The PDK used here is IHP SG13G2 with a modified .lib file: the timing, capacitance and power values were changed, while the .lef, .gds and wire RC files are unchanged. All results below are for the modified .lib, and differ from what the original PDK gives.

[src/rtl/pi_txn_queue.sv]
// Pi register front end: synchronizes Pi strobes, builds bus transactions from
// ADDR_LO/DATA/ADDR_HI writes, queues them and hands them one by one to the bus engine.
module pi_txn_queue #(
    parameter int DEPTH       = 4,
    parameter int SYNC_STAGES = 2
) (
    input  logic        M68K_CLK,
    input  logic        M68K_RESET_n,
    input  logic [1:0]  PI_A,
    input  logic        PI_WR,
    input  logic        PI_RD,
    input  logic [15:0] PI_D_IN,
    output logic [15:0] PI_D_OUT,
    output logic        PI_TXN_IN_PROGRESS,
    output logic        TXN_VALID,
    output logic [22:0] TXN_A,
    output logic        TXN_A0,
    output logic        TXN_SZ,
    output logic        TXN_RW,
    output logic [15:0] TXN_WDATA,
    input  logic        TXN_DONE,
    input  logic [15:0] TXN_RDATA,
    input  logic        FLUSH,
    output logic        ST_RESET_OUT,
    output logic        OVERFLOW
);
    localparam int PW = $clog2(DEPTH);
    localparam int CW = PW + 1;
    localparam int EW = 42;
    localparam logic [CW-1:0] FULL_CNT = CW'(DEPTH);

    typedef enum logic {IDLE, ISSUE} state_t;
    state_t state, state_nxt;

    logic [SYNC_STAGES-1:0] wr_sync, rd_sync;
    logic                   wr_prev, rd_prev;
    logic                   wr_evt;
    logic                   unused_rd_evt;

    logic [14:0]   stg_a;
    logic          stg_a0;
    logic [15:0]   stg_wdata;
    logic [EW-1:0] mem [DEPTH];
    logic [EW-1:0] head;
    logic [PW-1:0] rd_ptr, wr_ptr;
    logic [CW-1:0] count, count_nxt;
    logic          commit, pop, push;
    logic          in_prog, st_reset, overflow;
    logic [15:0]   rdata;

    always_ff @(posedge M68K_CLK) begin
        if (!M68K_RESET_n) begin
            wr_sync <= '0;
            rd_sync <= '0;
            wr_prev <= 1'b0;
            rd_prev <= 1'b0;
        end else begin
            wr_sync <= {wr_sync[SYNC_STAGES-2:0], PI_WR};
            rd_sync <= {rd_sync[SYNC_STAGES-2:0], PI_RD};
            wr_prev <= wr_sync[SYNC_STAGES-1];
            rd_prev <= rd_sync[SYNC_STAGES-1];
        end
    end

    // Reads are served combinationally from PI_A; the read event has no side effect.
    assign wr_evt        = wr_sync[SYNC_STAGES-1] & ~wr_prev;
    assign unused_rd_evt = rd_sync[SYNC_STAGES-1] & ~rd_prev;

    assign commit = wr_evt && (PI_A == 2'd2);
    assign pop    = (state == ISSUE) && TXN_DONE && !FLUSH;
    // At full, a simultaneous pop frees the slot before the commit lands.
    assign push   = commit && !FLUSH && ((count != FULL_CNT) || pop);

    always_comb begin
        state_nxt = state;
        count_nxt = count;
        if (FLUSH) begin
            state_nxt = IDLE;
            count_nxt = '0;
        end else begin
            if (state == IDLE) begin
                if (count != '0) state_nxt = ISSUE;
            end else if (TXN_DONE) begin
                state_nxt = IDLE;
            end
            if (push && !pop)      count_nxt = count + 1'b1;
            else if (pop && !push) count_nxt = count - 1'b1;
        end
    end

    always_ff @(posedge M68K_CLK) begin
        if (!M68K_RESET_n) begin
            state     <= IDLE;
            count     <= '0;
            rd_ptr    <= '0;
            wr_ptr    <= '0;
            in_prog   <= 1'b0;
            st_reset  <= 1'b1;
            overflow  <= 1'b0;
            rdata     <= '0;
            stg_a     <= '0;
            stg_a0    <= 1'b0;
            stg_wdata <= '0;
        end else begin
            state   <= state_nxt;
            count   <= count_nxt;
            in_prog <= (count_nxt != '0) || (state_nxt == ISSUE);
            if (FLUSH) begin
                rd_ptr <= '0;
                wr_ptr <= '0;
            end else begin
                if (pop)  rd_ptr <= rd_ptr + 1'b1;
                if (push) wr_ptr <= wr_ptr + 1'b1;
            end
            if (commit && !FLUSH && !push) overflow <= 1'b1;
            if (pop && head[16]) rdata <= TXN_RDATA;
            if (wr_evt) begin
                case (PI_A)
                    2'd0: stg_wdata <= PI_D_IN;
                    2'd1: begin
                        stg_a  <= PI_D_IN[15:1];
                        stg_a0 <= PI_D_IN[0];
                    end
                    2'd3: begin
                        st_reset <= ~PI_D_IN[1];
                        if (PI_D_IN[2]) overflow <= 1'b0;
                    end
                    default: ;
                endcase
            end
        end
    end

    // Entry layout: {addr[22:0], a0, sz, rw, wdata[15:0]}
    always_ff @(posedge M68K_CLK) begin
        if (push) mem[wr_ptr] <= {PI_D_IN[7:0], stg_a, stg_a0, PI_D_IN[8], PI_D_IN[9], stg_wdata};
    end

    assign head      = mem[rd_ptr];
    assign TXN_VALID = (state == ISSUE);
    assign TXN_A     = head[41:19];
    assign TXN_A0    = head[18];
    assign TXN_SZ    = head[17];
    assign TXN_RW    = head[16];
    assign TXN_WDATA = head[15:0];

    assign PI_TXN_IN_PROGRESS = in_prog;
    assign ST_RESET_OUT       = st_reset;
    assign OVERFLOW           = overflow;

    always_comb begin
        PI_D_OUT = '0;
        case (PI_A)
            2'd0:    PI_D_OUT = rdata;
            2'd3:    PI_D_OUT = {overflow, count != '0, 12'd0, ~st_reset, 1'b0};
            default: ;
        endcase
    end

endmodule

[config.mk]
export PLATFORM = ihp-sg13g2
export DESIGN_NAME = pi_txn_queue
export DESIGN_NICKNAME = d
export VERILOG_FILES = /design/src/rtl/pi_txn_queue.sv
export SDC_FILE = /design/constraint.sdc
export NUM_CORES = 1
export LEC_CHECK = 0
export BUFFER_PORTS_ARGS = -buffer_cell sg13g2_buf_2
export CAP_MARGIN = 20
export CORE_ASPECT_RATIO = 0.9
export CORE_MARGIN = 30
export CORE_UTILIZATION = 55
export CTS_CLUSTER_DIAMETER = 200
export DETAILED_ROUTE_END_ITERATION = 12
export GPL_ROUTABILITY_DRIVEN = 0
export LIB_FILES = /design/modified/sg13g2_stdcell_typ_1p20V_25C.lib
export PLACE_DENSITY = 0.82
export SLEW_MARGIN = 20
export SYNTH_ARGS = -nofsm -noshare
export SYNTH_HDL_FRONTEND = slang
export SYNTH_SLANG_ARGS = --single-unit
[constraint.sdc]
create_clock -name M68K_CLK -period 4.97 [get_ports M68K_CLK]
set_input_delay 1.491 -clock M68K_CLK [delete_from_list [all_inputs] [get_ports M68K_CLK]]
set_output_delay 1.491 -clock M68K_CLK [all_outputs]
set_load 0.01 [all_outputs]
[ihp-sg13g2_excerpts/config.mk]
# Excerpt of ihp-sg13g2/config.mk
# A value set with ?= is a default, which the design's own settings replace.
export DONT_USE_CELLS += \
sg13g2_lgcp_1 \
sg13g2_sighold \
sg13g2_slgcp_1 \
sg13g2_dfrbp_2
export MIN_ROUTING_LAYER    ?= Metal2
export MAX_ROUTING_LAYER    ?= Metal5
[ihp-sg13g2_excerpts/tech.lef]
# Excerpt of ihp-sg13g2/lef/sg13g2_tech.lef
LAYER Metal1
  TYPE ROUTING ;
  DIRECTION HORIZONTAL ;
  PITCH 0.42 ;
  WIDTH 0.16 ;
END Metal1
LAYER Metal2
  TYPE ROUTING ;
  DIRECTION VERTICAL ;
  PITCH 0.48 ;
  WIDTH 0.20 ;
END Metal2
LAYER Metal3
  TYPE ROUTING ;
  DIRECTION HORIZONTAL ;
  PITCH 0.42 ;
  WIDTH 0.20 ;
END Metal3
LAYER Metal4
  TYPE ROUTING ;
  DIRECTION VERTICAL ;
  PITCH 0.48 ;
  WIDTH 0.20 ;
END Metal4
LAYER Metal5
  TYPE ROUTING ;
  DIRECTION HORIZONTAL ;
  PITCH 0.42 ;
  WIDTH 0.20 ;
END Metal5
# Excerpt of ihp-sg13g2/lef/sg13g2_stdcell.lef
SITE CoreSite
  CLASS CORE ;
  SIZE 0.48 BY 3.78 ;
END CoreSite
[ihp-sg13g2_excerpts/setRC.tcl]
# Excerpt of ihp-sg13g2/setRC.tcl
# Resistance in kohm and capacitance in pF, per um of wire. Final timing uses extracted values instead.
set_layer_rc -layer Metal2 -resistance 2.53519E-03 -capacitance 1.69121E-04
set_layer_rc -layer Metal3 -resistance 1.54329E-03 -capacitance 1.82832E-04
set_layer_rc -layer Metal4 -resistance 6.31424E-04 -capacitance 1.66454E-04
set_layer_rc -layer Metal5 -resistance 6.84051E-04 -capacitance 8.57431E-05
set_wire_rc -signal -resistance 2.07259E-03 -capacitance 1.73072E-04
set_wire_rc -clock -resistance 2.48603E-03 -capacitance 1.44812E-04
[ihp-sg13g2_excerpts/modified/cells.lib]
/* Modified .lib (not the original IHP SG13G2 values) */
/* Excerpt of the modified library that the flow read. Cells: for some kinds of gate, the type with
   the most total area after synthesis (run 1). Some cells of the worst setup path after synthesis
   (run 1) are included. Delay tables are given for some arcs of that path, cut to the rows and
   columns near its slews and loads. Further tables are examples, with their first few index points
   only. Other cells, attributes and tables are omitted. */
/* /design/modified/sg13g2_stdcell_typ_1p20V_25C.lib (modified) */
library (sg13g2_stdcell_typ_1p20V_25C) {
  delay_model : table_lookup;
  capacitive_load_unit (1,pf);
  leakage_power_unit : "1pW";
  time_unit : "1ns";
  voltage_unit : "1V";
  nom_voltage : 1.2;
  power_lut_template (POWER_7x7ds1) {
    variable_1 : input_transition_time;
    variable_2 : total_output_net_capacitance;
  }
  lu_table_template (TIMING_DELAY_7x7ds1) {
    variable_1 : input_net_transition;
    variable_2 : total_output_net_capacitance;
  }
  power_lut_template (passive_POWER_7x1ds1) {
    variable_1 : input_transition_time;
  }
  cell (sg13g2_a21oi_1) {
    area : 9.072;
    cell_leakage_power : 140.807;
    pin (Y) {
      direction : "output";
      function : "!((A1*A2)+B1)";
      timing () {
        related_pin : "A1";
        timing_sense : negative_unate;
        timing_type : combinational;
        cell_rise (TIMING_DELAY_7x7ds1) {
          index_1 ("0.0186, 0.0966");
          index_2 ("0.001, 0.0234");
          values ( \
            "0.0863148, 0.328814", \
            "0.133672, 0.388538" \
          );
        }
      }
    }
    pin (A1) {
      direction : "input";
      capacitance : 0.00316462;
    }
    pin (A2) {
      direction : "input";
      capacitance : 0.00320196;
    }
    pin (B1) {
      direction : "input";
      capacitance : 0.0030222;
    }
  }
  cell (sg13g2_and2_1) {
    area : 9.072;
    cell_leakage_power : 249.074;
    pin (X) {
      direction : "output";
      function : "(A*B)";
      timing () {
        related_pin : "B";
        timing_sense : positive_unate;
        timing_type : combinational;
        cell_rise (TIMING_DELAY_7x7ds1) {
          index_1 ("0.0186, 0.0966, 0.174");
          index_2 ("0.001, 0.0234");
          values ( \
            "0.132516, 0.261252", \
            "0.190332, 0.320544", \
            "0.229748, 0.3622" \
          );
        }
      }
      internal_power () {
        related_pin : "B";
        rise_power (POWER_7x7ds1) {
          index_1 ("0.0186, 0.0966");
          index_2 ("0.001, 0.0234");
          values ( \
            "0.00444992, 0.00467911", \
            "0.00430952, 0.00451469" \
          );
        }
      }
    }
    pin (A) {
      direction : "input";
      capacitance : 0.00221203;
    }
    pin (B) {
      direction : "input";
      capacitance : 0.00220642;
    }
  }
  cell (sg13g2_buf_1) {
    area : 7.2576;
    cell_leakage_power : 184.229;
    pin (X) {
      direction : "output";
      function : "A";
      timing () {
        related_pin : "A";
        timing_sense : positive_unate;
        timing_type : combinational;
        cell_rise (TIMING_DELAY_7x7ds1) {
          index_1 ("0.0966, 0.174, 0.3294");
          index_2 ("0.001, 0.0234");
          values ( \
            "0.112845, 0.20295", \
            "0.141152, 0.232259", \
            "0.180755, 0.275677" \
          );
        }
      }
    }
    pin (A) {
      direction : "input";
      capacitance : 0.00235393;
    }
  }
  cell (sg13g2_buf_4) {
    area : 14.5152;
    pin (X) {
      direction : "output";
      function : "A";
      timing () {
        related_pin : "A";
        timing_sense : positive_unate;
        timing_type : combinational;
        cell_fall (TIMING_DELAY_7x7ds1) {
          index_1 ("0.0186, 0.0966");
          index_2 ("0.001, 0.0936");
          values ( \
            "0.0849247, 0.172239", \
            "0.135789, 0.224475" \
          );
        }
      }
    }
    pin (A) {
      direction : "input";
      capacitance : 0.00385024;
    }
  }
  cell (sg13g2_dfrbpq_1) {
    area : 48.9888;
    cell_leakage_power : 852.562;
    pin (Q) {
      direction : "output";
      function : "IQ";
      timing () {
        related_pin : "CLK";
        timing_sense : non_unate;
        timing_type : rising_edge;
        cell_rise (TIMING_DELAY_7x7ds1) {
          index_1 ("0.0186, 0.0966");
          index_2 ("0.001, 0.0234, 0.039");
          values ( \
            "0.250099, 0.35449, 0.423795", \
            "0.310213, 0.415523, 0.485014" \
          );
        }
      }
    }
    pin (CLK) {
      direction : "input";
      capacitance : 0.00285277;
      internal_power () {
        rise_power (passive_POWER_7x1ds1) {
          index_1 ("0.0186, 0.0966, 0.174");
          values ( \
            "0.0109363, 0.0105539, 0.01058" \
          );
        }
      }
    }
    pin (D) {
      direction : "input";
      capacitance : 0.00146221;
    }
    pin (RESET_B) {
      direction : "input";
      capacitance : 0.00523926;
    }
    ff (IQ,IQN) {
      clear : "RESET_B'";
      clocked_on : "CLK";
      next_state : "D";
    }
  }
  cell (sg13g2_inv_1) {
    area : 5.4432;
    cell_leakage_power : 127.896;
    pin (Y) {
      direction : "output";
      function : "!(A)";
      timing () {
        related_pin : "A";
        timing_sense : negative_unate;
        timing_type : combinational;
        cell_rise (TIMING_DELAY_7x7ds1) {
          index_1 ("0.0186, 0.0966, 0.174");
          index_2 ("0.001, 0.0234, 0.039");
          values ( \
            "0.0281736, 0.116309, 0.175548", \
            "0.0545718, 0.174509, 0.236109", \
            "0.0677592, 0.220611, 0.289395" \
          );
        }
      }
    }
    pin (A) {
      direction : "input";
      capacitance : 0.00249468;
    }
  }
  cell (sg13g2_mux2_1) {
    area : 18.144;
    cell_leakage_power : 487.751;
    pin (X) {
      direction : "output";
      function : "(!S*A0)+(S*A1)";
      timing () {
        related_pin : "A0";
        timing_sense : positive_unate;
        timing_type : combinational;
        cell_rise (TIMING_DELAY_7x7ds1) {
          index_1 ("0.0186, 0.0966, 0.174");
          index_2 ("0.001, 0.0234, 0.039");
          values ( \
            "0.109645, 0.207655, 0.269261", \
            "0.158932, 0.257404, 0.319144", \
            "0.192472, 0.292183, 0.354121" \
          );
        }
      }
      internal_power () {
        related_pin : "S";
        rise_power (POWER_7x7ds1) {
          index_1 ("0.0186, 0.0966");
          index_2 ("0.001, 0.0234");
          values ( \
            "0.00499222, 0.00520155", \
            "0.00494199, 0.0051407" \
          );
        }
      }
    }
    pin (A0) {
      direction : "input";
      capacitance : 0.00216883;
    }
    pin (A1) {
      direction : "input";
      capacitance : 0.00225;
    }
    pin (S) {
      direction : "input";
      capacitance : 0.00393924;
    }
  }
  cell (sg13g2_nand3_1) {
    area : 9.072;
    cell_leakage_power : 154.317;
    pin (Y) {
      direction : "output";
      function : "!(A*B*C)";
      timing () {
        related_pin : "A";
        timing_sense : negative_unate;
        timing_type : combinational;
        cell_rise (TIMING_DELAY_7x7ds1) {
          index_1 ("0.0186, 0.0966");
          index_2 ("0.001, 0.0234, 0.039");
          values ( \
            "0.028949, 0.101008, 0.149867", \
            "0.0557024, 0.149576, 0.200007" \
          );
        }
      }
    }
    pin (A) {
      direction : "input";
      capacitance : 0.00299496;
    }
    pin (B) {
      direction : "input";
      capacitance : 0.00312987;
    }
    pin (C) {
      direction : "input";
      capacitance : 0.00309834;
    }
  }
  cell (sg13g2_nor2_1) {
    area : 7.2576;
    cell_leakage_power : 115.264;
    pin (Y) {
      direction : "output";
      function : "!(A+B)";
    }
    pin (A) {
      direction : "input";
      capacitance : 0.00322312;
    }
    pin (B) {
      direction : "input";
      capacitance : 0.0030942;
    }
  }
  cell (sg13g2_nor2_2) {
    area : 10.8864;
    pin (Y) {
      direction : "output";
      function : "!(A+B)";
      timing () {
        related_pin : "A";
        timing_sense : negative_unate;
        timing_type : combinational;
        cell_rise (TIMING_DELAY_7x7ds1) {
          index_1 ("0.0186, 0.0966");
          index_2 ("0.001, 0.0234");
          values ( \
            "0.0744558, 0.200724", \
            "0.118556, 0.258737" \
          );
        }
      }
    }
    pin (A) {
      direction : "input";
      capacitance : 0.00615152;
    }
    pin (B) {
      direction : "input";
      capacitance : 0.00594058;
    }
  }
  cell (sg13g2_o21ai_1) {
    area : 9.072;
    cell_leakage_power : 259.612;
    pin (Y) {
      direction : "output";
      function : "!((A1+A2)*B1)";
      timing () {
        related_pin : "A1";
        timing_sense : negative_unate;
        timing_type : combinational;
        cell_rise (TIMING_DELAY_7x7ds1) {
          index_1 ("0.0186, 0.0966");
          index_2 ("0.001, 0.0234, 0.039");
          values ( \
            "0.113631, 0.380166, 0.562673", \
            "0.162092, 0.435254, 0.618242" \
          );
        }
      }
    }
    pin (A1) {
      direction : "input";
      capacitance : 0.00320297;
    }
    pin (A2) {
      direction : "input";
      capacitance : 0.00317357;
    }
    pin (B1) {
      direction : "input";
      capacitance : 0.00304915;
    }
  }
  cell (sg13g2_or3_1) {
    area : 12.7008;
    cell_leakage_power : 291.396;
    pin (X) {
      direction : "output";
      function : "(A+B+C)";
      timing () {
        related_pin : "A";
        timing_sense : positive_unate;
        timing_type : combinational;
        cell_rise (TIMING_DELAY_7x7ds1) {
          index_1 ("0.0186, 0.0966, 0.174");
          index_2 ("0.001, 0.0234, 0.039");
          values ( \
            "0.0981257, 0.200939, 0.267379", \
            "0.160272, 0.263685, 0.330063", \
            "0.202523, 0.307596, 0.373917" \
          );
        }
      }
    }
    pin (A) {
      direction : "input";
      capacitance : 0.00285365;
    }
    pin (B) {
      direction : "input";
      capacitance : 0.00278039;
    }
    pin (C) {
      direction : "input";
      capacitance : 0.00264339;
    }
  }
  cell (sg13g2_tiehi) {
    area : 7.2576;
    cell_leakage_power : 116.713;
    pin (L_HI) {
      direction : "output";
      function : "1";
    }
  }
  cell (sg13g2_xnor2_1) {
    area : 14.5152;
    cell_leakage_power : 313.575;
    pin (Y) {
      direction : "output";
      function : "!(A^B)";
      timing () {
        related_pin : "A";
        timing_sense : non_unate;
        timing_type : combinational;
        cell_rise (TIMING_DELAY_7x7ds1) {
          index_1 ("0.0186, 0.0966, 0.174");
          index_2 ("0.001, 0.0234, 0.039");
          values ( \
            "0.097913, 0.335547, 0.497425", \
            "0.147488, 0.393449, 0.555982", \
            "0.178285, 0.443461, 0.607397" \
          );
        }
      }
    }
    pin (A) {
      direction : "input";
      capacitance : 0.00562179;
    }
    pin (B) {
      direction : "input";
      capacitance : 0.00508831;
    }
  }
}
The following results are with the modified .lib, not the original.
### Word-level counts from Yosys, hierarchy flattened

Memory sizes are Yosys's and may differ from the RTL's. A register that Yosys moved wholly into a read port is not among the register bits.
Index checks and enable logic that the tools add are counted.

* memory bits (writable): 168
* word-level logic and storage cells: 64
* flip-flop bits (word level): 62
* memories: 1

* reduce and logical (&&, ||, !) cells: 21
* multiplexer cells: 16
* equality and inequality tests: 4
* bitwise gates (word level): 5
* $add $sub $neg: 4

Memories
* mem: depth 4, width 42, read ports 1, clocked after Yosys merged registers in 1, wr ports 1, line 43 `logic [EW-1:0] mem [DEPTH];`

Operator list (number)
* $pmux 16 s2: 1
* $mux 1: 10
* $logic_and 1x1->1: 9
* $mux 3: 3
* $reduce_and 2->1: 3
* $reduce_bool 3->1: 2
* $add 2x1->2 const B: 2
* $eq 2x2->1 const B: 2
* $mux 2: 2
* $not 1->1: 4
* $add 3x1->3 const B: 1
* $logic_not 1->1: 3
* $ne 3x3->1 const B: 1
* $sub 3x1->3 const B: 1
* $eq 2x1->1 const B: 1
* $logic_not 2->1: 1
* $logic_or 1x1->1: 2
* $reduce_or 2->1: 1
* $and 1x1->1: 1

### Longest topological paths before layout

Gate-level depths: netlist (run 1).

* depth after elaboration: 12
* mapped depth: 8
* depth with buffers taken out: 4

### Worst setup path before layout (run 1)

OpenSTA, ideal clock, no wires.

* kind: input to output
* from: input PI_A[1]
* to: output PI_D_OUT[10]
* stages on the path: 4
* data required time: 3479 ps
* path slack: 1186 ps
* path buffers: 2
* arrival time: 2293 ps
* cells stage by stage: buf_4 > nor2_2 > buf_1 > and2_1

* word-level cells in the longest chain between the ends: 2

Ends and longest elaborated chain
* from (decl): line 9 `input logic [1:0] PI_A,`
* $eq 2x2->1 or $logic_not 2->1 (tied branches): line 153 `case (PI_A)`
* $pmux 16 s2 (*): line 153
* to (decl): line 13 `output logic [15:0] PI_D_OUT,`

Every way passes the cells marked *; elsewhere a longest branch is shown, timed or not.

### Final worst setup path (run 1)

* from: input PI_A[1]
* to: output PI_D_OUT[6]

The elaborated chain is that of the path after synthesis.

### The excerpt's cells in the synthesized netlist (run 1)

Instances and area
* dfrbpq_1: number 232, total area 11365.4 um^2
* mux2_1: number 204, total area 3701.4 um^2
* and2_1: number 49, total area 444.5 um^2
* buf_1: number 29, total area 210.5 um^2
* o21ai_1: number 22, total area 199.6 um^2
* nand3_1: number 20, total area 181.4 um^2
* nor2_1: number 13, total area 94.3 um^2
* inv_1: number 9, total area 49.0 um^2
* a21oi_1: number 5, total area 45.4 um^2
* buf_4: number 3, total area 43.5 um^2
* nor2_2: number 3, total area 32.7 um^2
* xnor2_1: number 2, total area 29.0 um^2
* or3_1: number 1, total area 12.7 um^2
* tiehi: number 1, total area 7.3 um^2
* other types (19): number 121, total area 2516.5 um^2
* total: number 714, total area 18933.2 um^2

### Slew, load and delay along the worst setup path after synthesis (run 1)

OpenSTA, ideal clock, no wires.

* kind: input to output
* arrival at the input port: 1.4910 ns

Arcs
* buf_4: arc A->X, transitions fall->fall, input transition 0.0000 ns, output load 0.0203 pF, arc delay 0.0909 ns
* nor2_2: arc A->Y, transitions fall->rise, input transition 0.0406 ns, output load 0.0219 pF, arc delay 0.2086 ns
* buf_1: arc A->X, transitions rise->rise, input transition 0.2068 ns, output load 0.0225 pF, arc delay 0.2378 ns
* and2_1: arc B->X, transitions rise->rise, input transition 0.1384 ns, output load 0.0100 pF, arc delay 0.2644 ns

* arrival time: 2.2927 ns
* data required time: 3.4790 ns
* path slack: 1.1863 ns

The following results are with the modified .lib, not the original.
==> results.sh, run 1 <==
export IMPL_drv_fanout=0
export IMPL_comb_power_share_pct=2.4
export IMPL_wl_metal3_um=13100
export IMPL_yosysWarnings=1
export IMPL_cts_buffers=38
export IMPL_clock_latency_ns=0.43
export IMPL_initial_utilization_pct=55.9
export IMPL_yosysSeqAreaShare_pct=60.0
export IMPL_finalPower_w=0.00420
export IMPL_slew_limit_headroom_pct=72.8
export IMPL_grt_max_degree=9
export IMPL_cp_arrival_ns=2.64
export IMPL_drt_metal2_wl_um=18700
export IMPL_setup_viol_count_final=0
export IMPL_nets=1129
export IMPL_synth_area_sq_mm=0.0189
export IMPL_vias_per_cell=5.60
export IMPL_cts_resized=0
export IMPL_crit_buf_inv=4
export IMPL_p_sw_share_pct=14.8
export IMPL_hold_buffers=0
export IMPL_drt_iter0_drc=225
export IMPL_synth_cells=714
export IMPL_rsz0062_at_grt="false"
export IMPL_wl_metal4_um=254
export IMPL_antenna_found_initial=0
export IMPL_wl_um=32000
export IMPL_taps=0
export IMPL_postCtsSetupBuffers=0
export IMPL_crit_type="input pin to output port"
export IMPL_cts_sinks=232
export IMPL_vias=6105
export IMPL_fp_dieH_um=236
export IMPL_post_route_period_util_pct=83.1
export IMPL_vdd_ir_drop_max_v=0.00208
export IMPL_tns_ns=0
export IMPL_cpLargestDelayFamily="buffers and inverters"
export IMPL_portBuffers=100
export IMPL_power_frac_seq_pct=60.4
export IMPL_crit_chain="buf_2 > nor2_2 > buf_1 > buf_1 > and2_1 > buf_2"
export IMPL_grt_ovfl_total=0
export IMPL_clockBufferDepth=3
export IMPL_switchingPower_w=0.000623
export IMPL_worstPathMaxFanout=8
export IMPL_tritoncts="built"
export IMPL_synth_distinct_cells=33
export IMPL_drtPass1Iterations=4
export IMPL_slew_viol_final=0
export IMPL_coreArea_sq_mm=0.0339
export IMPL_grt_pass1_vias=6729
export IMPL_leakage_nw=1630
export IMPL_routedWlPerCell_um=29.3
export IMPL_root_buffer="buf_8"
export IMPL_track_usage_pct=7.07
export IMPL_die_w_um=256
export IMPL_hold_viol=0
export IMPL_post_route_drc_count=0
export IMPL_min_delay_path_class="flip-flop to flip-flop"
export IMPL_num_antenna_cells=0
export IMPL_worst_setup_path_start_kind="input pin"
export IMPL_drive_gt1_share_pct=14.3
export IMPL_fmax_ghz=0.242
export IMPL_synthToLayoutAreaGrowth_pct=21.5
export IMPL_ios=102
export IMPL_finalCriticalPeriod_ns=4.13
export IMPL_grt_first_pass_wirelength_um=49000
export IMPL_cp_end_kind="output port"
export IMPL_p_int_w=0.00357
export IMPL_rrSetupSlack_ns=2.09
export IMPL_antenna_left=0
export IMPL_std_cell_rows=46
export IMPL_maxCapViolations=0
export IMPL_tightest_slew_ns=0.683
export IMPL_avgSynthCellArea_sq_um=26.5
export IMPL_hpwl_um=24200
export IMPL_critPathRequiredTime_ns=3.48
export IMPL_fill_cells=1438
export IMPL_status="finished clean"
export IMPL_cts_htree_levels=3
export IMPL_clock_power_share_pct=37.2
export IMPL_cpMaxStageDelayCell="buf_1"
export IMPL_fin_skew_ns=0.00869
export IMPL_critPathMaxStageDelay_ns=0.25
export IMPL_dieArea_sq_mm=0.0603
export IMPL_power_density_mw_per_mm2=182
export IMPL_synth_seq_cells=232
export IMPL_clk_pin_slew_worst_paths_ns=0.03
==> metrics by stage <==
step	area (sq um)	worst slack [ns]	util, %	hold WS, ns	std cells
after floorplan	20600	1.19	-	0.427	945
after global placement	21300	0.879	63.0	0.444	1049
after detailed placement	21300	0.829	63.0	0.452	1049
after CTS	23000	0.830	67.9	0.467	1090
after global routing	23000	0.724	67.9	0.477	1090
final	23000	0.840	67.9	0.460	1090
==> area by class of cell <==
class | count | area (sq um) | share of cell area, %
Inverter | 9 | 49.0 | 0.213
Sequential cell | 232 | 11400 | 49.4
Clock buffer | 41 | 1660 | 7.23
Multi-Input combinational cell | 416 | 6870 | 29.9
Tie cell | 232 | 1680 | 7.32
Timing Repair Buffer | 160 | 1370 | 5.96
==> cell usage after synthesis, drive strengths merged <==
cell,count,area (sq um)
a21o,1,12.7
a22oi,2,21.7
nor4,4,54.4
mux4,42,1600
or3,1,12.7
nand2,25,185
and3,1,12.7
mux2,204,3700
a221oi,2,29.0
nand3,20,181
a21oi,5,45.4
o21ai,22,200
nand4,3,32.7
inv,9,49.0
nand2b,3,27.2
or2,1,9.07
xnor2,2,29.0
nand3b,5,63.5
nor2,16,127
and2,49,445
dfrbpq,232,11400
nor2b,3,30.8
tiehi,1,7.26
buf,56,646
nor3,5,45.4
==> placed cells by master, fill, tap and decap left out, drive strengths merged <==
master,netlist,final
nor3,5,5
dfrbpq,232,232
nor2b,3,3
nand3b,5,5
nor4,4,4
buf,56,201
or2,1,1
nand3,20,20
nand2b,3,3
a21o,1,1
tiehi,1,232
nor2,16,16
o21ai,22,22
mux2,204,204
and3,1,1
a21oi,5,5
a22oi,2,2
and2,49,49
xnor2,2,2
nand2,25,25
inv,9,9
a221oi,2,2
nand4,3,3
mux4,42,42
or3,1,1
==> layer usage <==
| layer | vias up | global-route usage [%] | part of all wire, % |
|---|---|---|---|
| Metal4 | 0 | 0 | 0.79 |
| Metal3 | 54 | 10.6 | 41 |
| Metal5 | - | 0 | 0 |
| Metal1 | 3317 | - | - |
| Metal2 | 2734 | 18.6 | 58 |
==> worst min-delay path, stage by stage, from the launching register on <==
cell      delay, ns
dfrbpq_1       0.28
nand3_1        0.05
o21ai_1        0.07
==> sequential cells by signal, indices dropped and copies added (netlist names), 2 cells and up, named ones only <==
signal     cells
mem          168
rdata         16
stg_wdata     16
stg_a         15
count          3
rd_ptr         2
wr_ptr         2
wr_sync        2
==> power groups by stage <==
stage	registers (W)	logic (W)	clock network [W]
after floorplan	0.00256	0.0000571	0
after global placement	0.00256	0.0000949	0
after detailed placement	0.00256	0.0000962	0
after CTS	0.00254	0.0000971	0.00158
after global routing	0.00254	0.000112	0.00164
final	0.00254	0.0000987	0.00156
==> cell families (layout without fill, tap and decap cells) <==
kind of cell | count (synthesis) | after routing | synth area share [%]
buf+inv | 65 | 210 | 3.67
xor+xnor | 2 | 2 | 0.153
simple gates | 136 | 136 | 6.48
compound gates | 32 | 32 | 1.63
flops | 232 | 232 | 60.0
mux | 246 | 246 | 28.0
other cells | 1 | 232 | 0.0383
==> final timing paths <==
check	start	endpoint	cells after the start
min reg2reg	rdata[8]$_SDFFE_PN0P_	rdata[8]$_SDFFE_PN0P_	2
max	PI_A[1]	PI_D_OUT[6]	6
max reg2reg	flip-flop	rdata[10]$_SDFFE_PN0P_	8
min	rdata[8]$_SDFFE_PN0P_	rdata[8]$_SDFFE_PN0P_	2
Power figures use the tool's default switching activity.
==> inputs of run 2 (changes only) <==
CORE_UTILIZATION = 53   (was 55)
clock period = 3.7 ns   (was 4.97 ns; I/O delays follow)
The following results are with the modified .lib, not the original.
==> results.sh, run 2 (synthesis results as in run 1) <==
export IMPL_cts_htree_levels=3
export IMPL_drv_fanout=0
export IMPL_initial_utilization_pct=53.6
export IMPL_cpMaxStageDelayCell="dfrbpq_1"
export IMPL_post_route_drc_count=0
export IMPL_critPathRequiredTime_ns=2.59
export IMPL_die_w_um=259
export IMPL_ios=102
export IMPL_leakage_nw=1810
export IMPL_status="finished clean"
export IMPL_grt_first_pass_wirelength_um=49200
export IMPL_fin_ws_ns=0.315
export IMPL_grt_max_degree=9
export IMPL_nets=1136
export IMPL_min_path_cells=1
export IMPL_synthToLayoutAreaGrowth_pct=21.9
export IMPL_postCtsSetupBuffers=0
export IMPL_num_antenna_cells=0
export IMPL_clockBufferDepth=3
export IMPL_slew_viol_final=0
export IMPL_place_inst=1056
export IMPL_grt_pass1_vias=6718
export IMPL_cts_buffers=38
export IMPL_vias=6138
export IMPL_wl_metal3_um=13700
export IMPL_largest_reg_flops=168
export IMPL_track_usage_pct=6.84
export IMPL_worstPathMaxFanout=8
export IMPL_finalPower_w=0.00564
export IMPL_coreArea_sq_mm=0.0353
export IMPL_regMostFlops="mem"
export IMPL_hold_viol=0
export IMPL_crit_type="flip-flop to output port"
export IMPL_drtPass1Iterations=4
export IMPL_min_from="wr_sync[0]$_SDFF_PN0_"
export IMPL_grt_ovfl_total=0
export IMPL_clock_latency_ns=0.43
export IMPL_tightest_slew_ns=0.585
export IMPL_cp_arrival_ns=2.28
export IMPL_rsz0062_at_grt="false"
export IMPL_drt_iter0_drc=282
export IMPL_hold_path_endpoint="wr_sync[1]$_SDFF_PN0_"
export IMPL_hpwl_um=24500
export IMPL_fill_cells=1538
export IMPL_largest_registers="mem (168), rdata (16), stg_wdata (16)"
export IMPL_setup_viol_count_final=0
export IMPL_portBuffers=100
export IMPL_power_density_mw_per_mm2=244
export IMPL_vdd_ir_drop_max_v=0.00654
export IMPL_instances_no_fill=1097
export IMPL_drt_metal2_wl_um=18500
export IMPL_antenna_left=0
export IMPL_dp_slack_ns=0.259
export IMPL_slew_limit_headroom_pct=76.7
export IMPL_maxCapViolations=0
export IMPL_fin_skew_ns=0.0112
export IMPL_min_delay_path_class="flip-flop to flip-flop"
export IMPL_worst_setup_path_start_kind="flip-flop"
export IMPL_fmax_ghz=0.295
export IMPL_vias_per_cell=5.60
export IMPL_rrSetupSlack_ns=1.05
export IMPL_taps=0
export IMPL_drive_gt1_share_pct=14.7
export IMPL_critPathMaxStageDelay_ns=0.54
export IMPL_tritoncts="built"
export IMPL_r2r_end="rdata[12]$_SDFFE_PN0P_"
export IMPL_ff2ff_path_depth=8
export IMPL_fp_dieH_um=239
export IMPL_finalCriticalPeriod_ns=3.39
export IMPL_routedWlPerCell_um=29.7
export IMPL_std_cell_rows=47
export IMPL_cpMostUsedCell="buf_2"
export IMPL_tns_ns=0
export IMPL_clk_pin_slew_worst_paths_ns=0.03
export IMPL_cts_resized=0
export IMPL_cp_end_kind="output port"
export IMPL_crit_chain="buf_4 > buf_2 > mux4_1 > buf_2"
export IMPL_cts_sinks=232
export IMPL_antenna_found_initial=0
export IMPL_wl_um=32500
export IMPL_final_cell_mix="232 x dfrbpq_1, 232 x tiehi, 204 x mux2_1"
export IMPL_post_route_period_util_pct=91.5
export IMPL_wl_metal4_um=348
export IMPL_hold_buffers=0
export IMPL_dieArea_sq_mm=0.0620
export IMPL_root_buffer="buf_8"
-- run 2: changes by cell type in the layout (fill, tap and decap cells not counted) --
cell / delta
buf_1: +2
buf_2: +1
buf_4: +4
-- run 2: metal layers --
metal	GRT usage (%)	vias to the layer above	part of all wire [%]
Metal5	0	-	0
Metal4	0.0896	0	1.1
Metal3	10.5	44	42
Metal2	17.5	2774	57
Metal1	-	3320	-
-- run 2: how the worst max path moves through the flow --
stage | end | slack [ns] | depth (start not counted)
5_1_grt | TXN_A0 | 0.19 | 4
6_report | TXN_A[1] | 0.31 | 4
3_5_place_dp | mem[3][1]$_DFFE_PP_ | 0.26 | 7
3_3_place_gp | mem[3][3]$_DFFE_PP_ | 0.30 | 7
2_1_floorplan | PI_D_OUT[10] | 0.68 | 4
4_1_cts | TXN_A[1] | 0.25 | 4
-- run 2: stage by stage --
stage	instance area (sq um)	util, %	hold WS [ns]
after global routing	23100	65.4	0.492
after CTS	23100	65.4	0.471
after global placement	21400	60.7	0.445
after floorplan	20600	-	0.427
after detailed placement	21400	60.7	0.452
final	23100	65.4	0.461
-- run 2: area by class of cell --
cell class / instances / area (sq um) / share of cell area (%)
flip-flops and latches: 232 / 11400 / 49.2
multi-input cells: 416 / 6870 / 29.7
clock buffers: 41 / 1660 / 7.21
repair buffers: 167 / 1450 / 6.29
inverters: 9 / 49.0 / 0.212
tie cells: 232 / 1680 / 7.30
-- run 2: report_power, final --
group,internal [W],switching [W]
Clock,0.00135,0.000742
Combinational,0.0000485,0.0000851
Sequential,0.00339,0.0000115
Total,0.00480,0.000838
-- run 2: worst max-delay path: cells and delay by family, from the launching register on --
family                 cells  cell delay (ns)
flip-flops                 1             0.54
buffers and inverters      3             0.84
multiplexers               1             0.46
==> inputs of run 3 (changes only) <==
ABC_AREA = 1   (was not set)
CORE_UTILIZATION = 54   (was 53)
PLACE_DENSITY = 0.83   (was 0.82)
The following results are with the modified .lib, not the original.
==> results.sh, run 3 <==
export IMPL_fin_area_sq_mm=0.0244
export IMPL_min_delay_path_class="flip-flop to flip-flop"
export IMPL_dominantRegCellSynth="dfrbpq_1"
export IMPL_tns_ns=0
export IMPL_vias=9279
export IMPL_min_from="wr_sync[0]$_SDFF_PN0_"
export IMPL_cts_buffers=38
export IMPL_tritoncts="built"
export IMPL_hpwl_um=30000
export IMPL_clk_pin_slew_worst_paths_ns=0.03
export IMPL_taps=0
export IMPL_vdd_ir_drop_max_v=0.00511
export IMPL_multiInputGateArea_sq_mm=0.00657
export IMPL_synth_distinct_cells=18
export IMPL_setup_viol_count_final=0
export IMPL_root_buffer="buf_8"
export IMPL_portBuffers=100
export IMPL_critPathMaxStageDelay_ns=0.41
export IMPL_cp_end_kind="output port"
export IMPL_post_route_drc_count=0
export IMPL_synth_area_leader_cell="dfrbpq_1"
export IMPL_synth_cells=1332
export IMPL_ios=102
export IMPL_nets=1779
export IMPL_largest_registers="mem (168), rdata (16), stg_wdata (16)"
export IMPL_crit_type="flip-flop to output port"
export IMPL_worst_setup_path_start_kind="flip-flop"
export IMPL_die_w_um=266
export IMPL_hold_buffers=0
export IMPL_synthToLayoutAreaGrowth_pct=18.6
export IMPL_fmax_ghz=0.294
export IMPL_regArea_sq_mm=0.0114
export IMPL_place_area_sq_mm=0.0227
export IMPL_synth_most_common_cell="o21ai_1"
export IMPL_synth_common_cells="339 x o21ai_1, 291 x nand2_1, 232 x dfrbpq_1"
export IMPL_worstPathMaxFanout=8
export IMPL_std_cell_rows=48
export IMPL_rrSetupSlack_ns=1.39
export IMPL_synth_seq_cells=232
export IMPL_drive_gt1_share_pct=9.43
export IMPL_grt_pass1_vias=9217
export IMPL_cts_htree_levels=3
export IMPL_slew_limit_headroom_pct=82.9
export IMPL_cp_arrival_ns=2.30
export IMPL_num_antenna_cells=0
export IMPL_synth_area_leaders="dfrbpq_1 55%, o21ai_1 15%, nand2_1 10%"
export IMPL_wl_metal3_um=16900
export IMPL_cpMaxStageDelayCell="dfrbpq_2"
export IMPL_vias_per_cell=5.33
export IMPL_routed_top_layer="Metal5"
export IMPL_drv_fanout=0
export IMPL_fin_skew_ns=0.00926
export IMPL_tightest_slew_ns=0.430
export IMPL_largest_reg_flops=168
export IMPL_hold_viol=0
export IMPL_crit_chain="buf_1 > buf_1 > buf_1 > o21ai_1 > o21ai_1 > buf_2"
export IMPL_grt_ovfl_total=0
export IMPL_cts_sinks=232
export IMPL_fp_dieH_um=245
export IMPL_maxCapViolations=0
export IMPL_initial_utilization_pct=55.2
export IMPL_final_cell_mix="339 x o21ai_1, 291 x nand2_1, 232 x tiehi"
export IMPL_drt_iter0_drc=482
export IMPL_leakage_nw=1830
export IMPL_wl_metal4_um=1430
export IMPL_finalCriticalPeriod_ns=3.41
export IMPL_synth_top_area_share_pct=55.3
export IMPL_dieArea_sq_mm=0.0651
export IMPL_grt_max_degree=9
export IMPL_critPathRequiredTime_ns=2.59
export IMPL_avgSynthCellArea_sq_um=15.4
export IMPL_slew_viol_final=0
export IMPL_cpMostUsedCell="buf_1"
export IMPL_routedWlPerCell_um=22.4
export IMPL_fill_cells=1819
export IMPL_grt_first_pass_wirelength_um=60900
export IMPL_power_density_mw_per_mm2=233
export IMPL_drtPass1Iterations=5
export IMPL_status="finished clean"
export IMPL_antenna_found_initial=0
export IMPL_rsz0062_at_grt="false"
export IMPL_wl_um=39000
export IMPL_regMostFlops="mem"
export IMPL_clock_latency_ns=0.43
export IMPL_synth_area_sq_mm=0.0206
export IMPL_track_usage_pct=7.80
export IMPL_final_common_cell="o21ai_1"
export IMPL_coreArea_sq_mm=0.0373
export IMPL_yosysSeqAreaShare_pct=55.3
export IMPL_postCtsSetupBuffers=0
export IMPL_finalPower_w=0.00567
export IMPL_yosysWarnings=1
export IMPL_hold_worst_slack_ns=0.405
export IMPL_antenna_left=0
export IMPL_clockBufferDepth=3
export IMPL_post_route_period_util_pct=92.0
export IMPL_drt_metal2_wl_um=20700
==> run 3: cell types whose count changed after synthesis, sizes merged, moves of 48 or more <==
cell	change
o21ai	+317
nand2	+268
nand2b	+70
mux2	-204
and2	-48
nand3	+51
inv	+225
==> run 3: final cells by class <==
cell class / count / share of cell area, %
multi-input combinational: 781 / 26.9
timing repair buffer: 220 / 7.36
inverter: 234 / 5.35
sequential: 232 / 46.6
tie: 232 / 6.91
clock buffer: 41 / 6.82
==> run 3: what timing repair did <==
action	in CTS	in global routing
setup endpoints to repair	0	8
resized for setup	0	2
hold endpoints to repair	0	0
==> run 3: critical path, delay by kind of cell (launching register included) <==
kind | cells | cell delay [ns]
buffers and inverters | 4 | 1.01
flip-flops | 1 | 0.41
AO/OA/AOI/OAI | 2 | 0.44
==> run 3: worst paths after layout <==
path	to	cells after the start
setup / recovery	TXN_A[1]	6
hold reg to reg	wr_sync[1]$_SDFF_PN0_	2
setup reg to reg	rdata[15]$_SDFFE_PN0P_	12
hold / removal	wr_sync[1]$_SDFF_PN0_	2
==> run 3: power breakdown <==
group / internal (W) / total, W / switching [W]
logic: 0.0000438 / 0.000155 / 0.000111
registers: 0.00340 / 0.00341 / 0.0000121
clock network: 0.00135 / 0.00210 / 0.000747
==> run 3: routing by layer <==
metal	vias to the layer above	track usage, %
Metal1	4945	-
Metal2	4110	19.2
Metal3	220	12.4
Metal4	4	0.222
Metal5	-	0
==> run 3: cell families (layout without fill, tap and decap cells) <==
| group | after synthesis | after routing | share of synthesized area, % |
|---|---|---|---|
| DFF | 232 | 232 | 55.3 |
| buffers and inverters | 318 | 495 | 12.8 |
| and+or+nand+nor | 442 | 442 | 17.0 |
| other | 1 | 232 | 0.0353 |
| AOI/OAI and AO/OA | 339 | 339 | 15.0 |
==> run 3: stage by stage <==
stage                     setup slack (ns)  utilization [%]  instances
after floorplan                      0.826                -       1563
after global placement               0.444             60.9       1699
after detailed placement             0.406             60.9       1699
after CTS                           0.0717             65.4       1740
after global routing                0.0900             65.4       1740
final                                0.295             65.4       1740
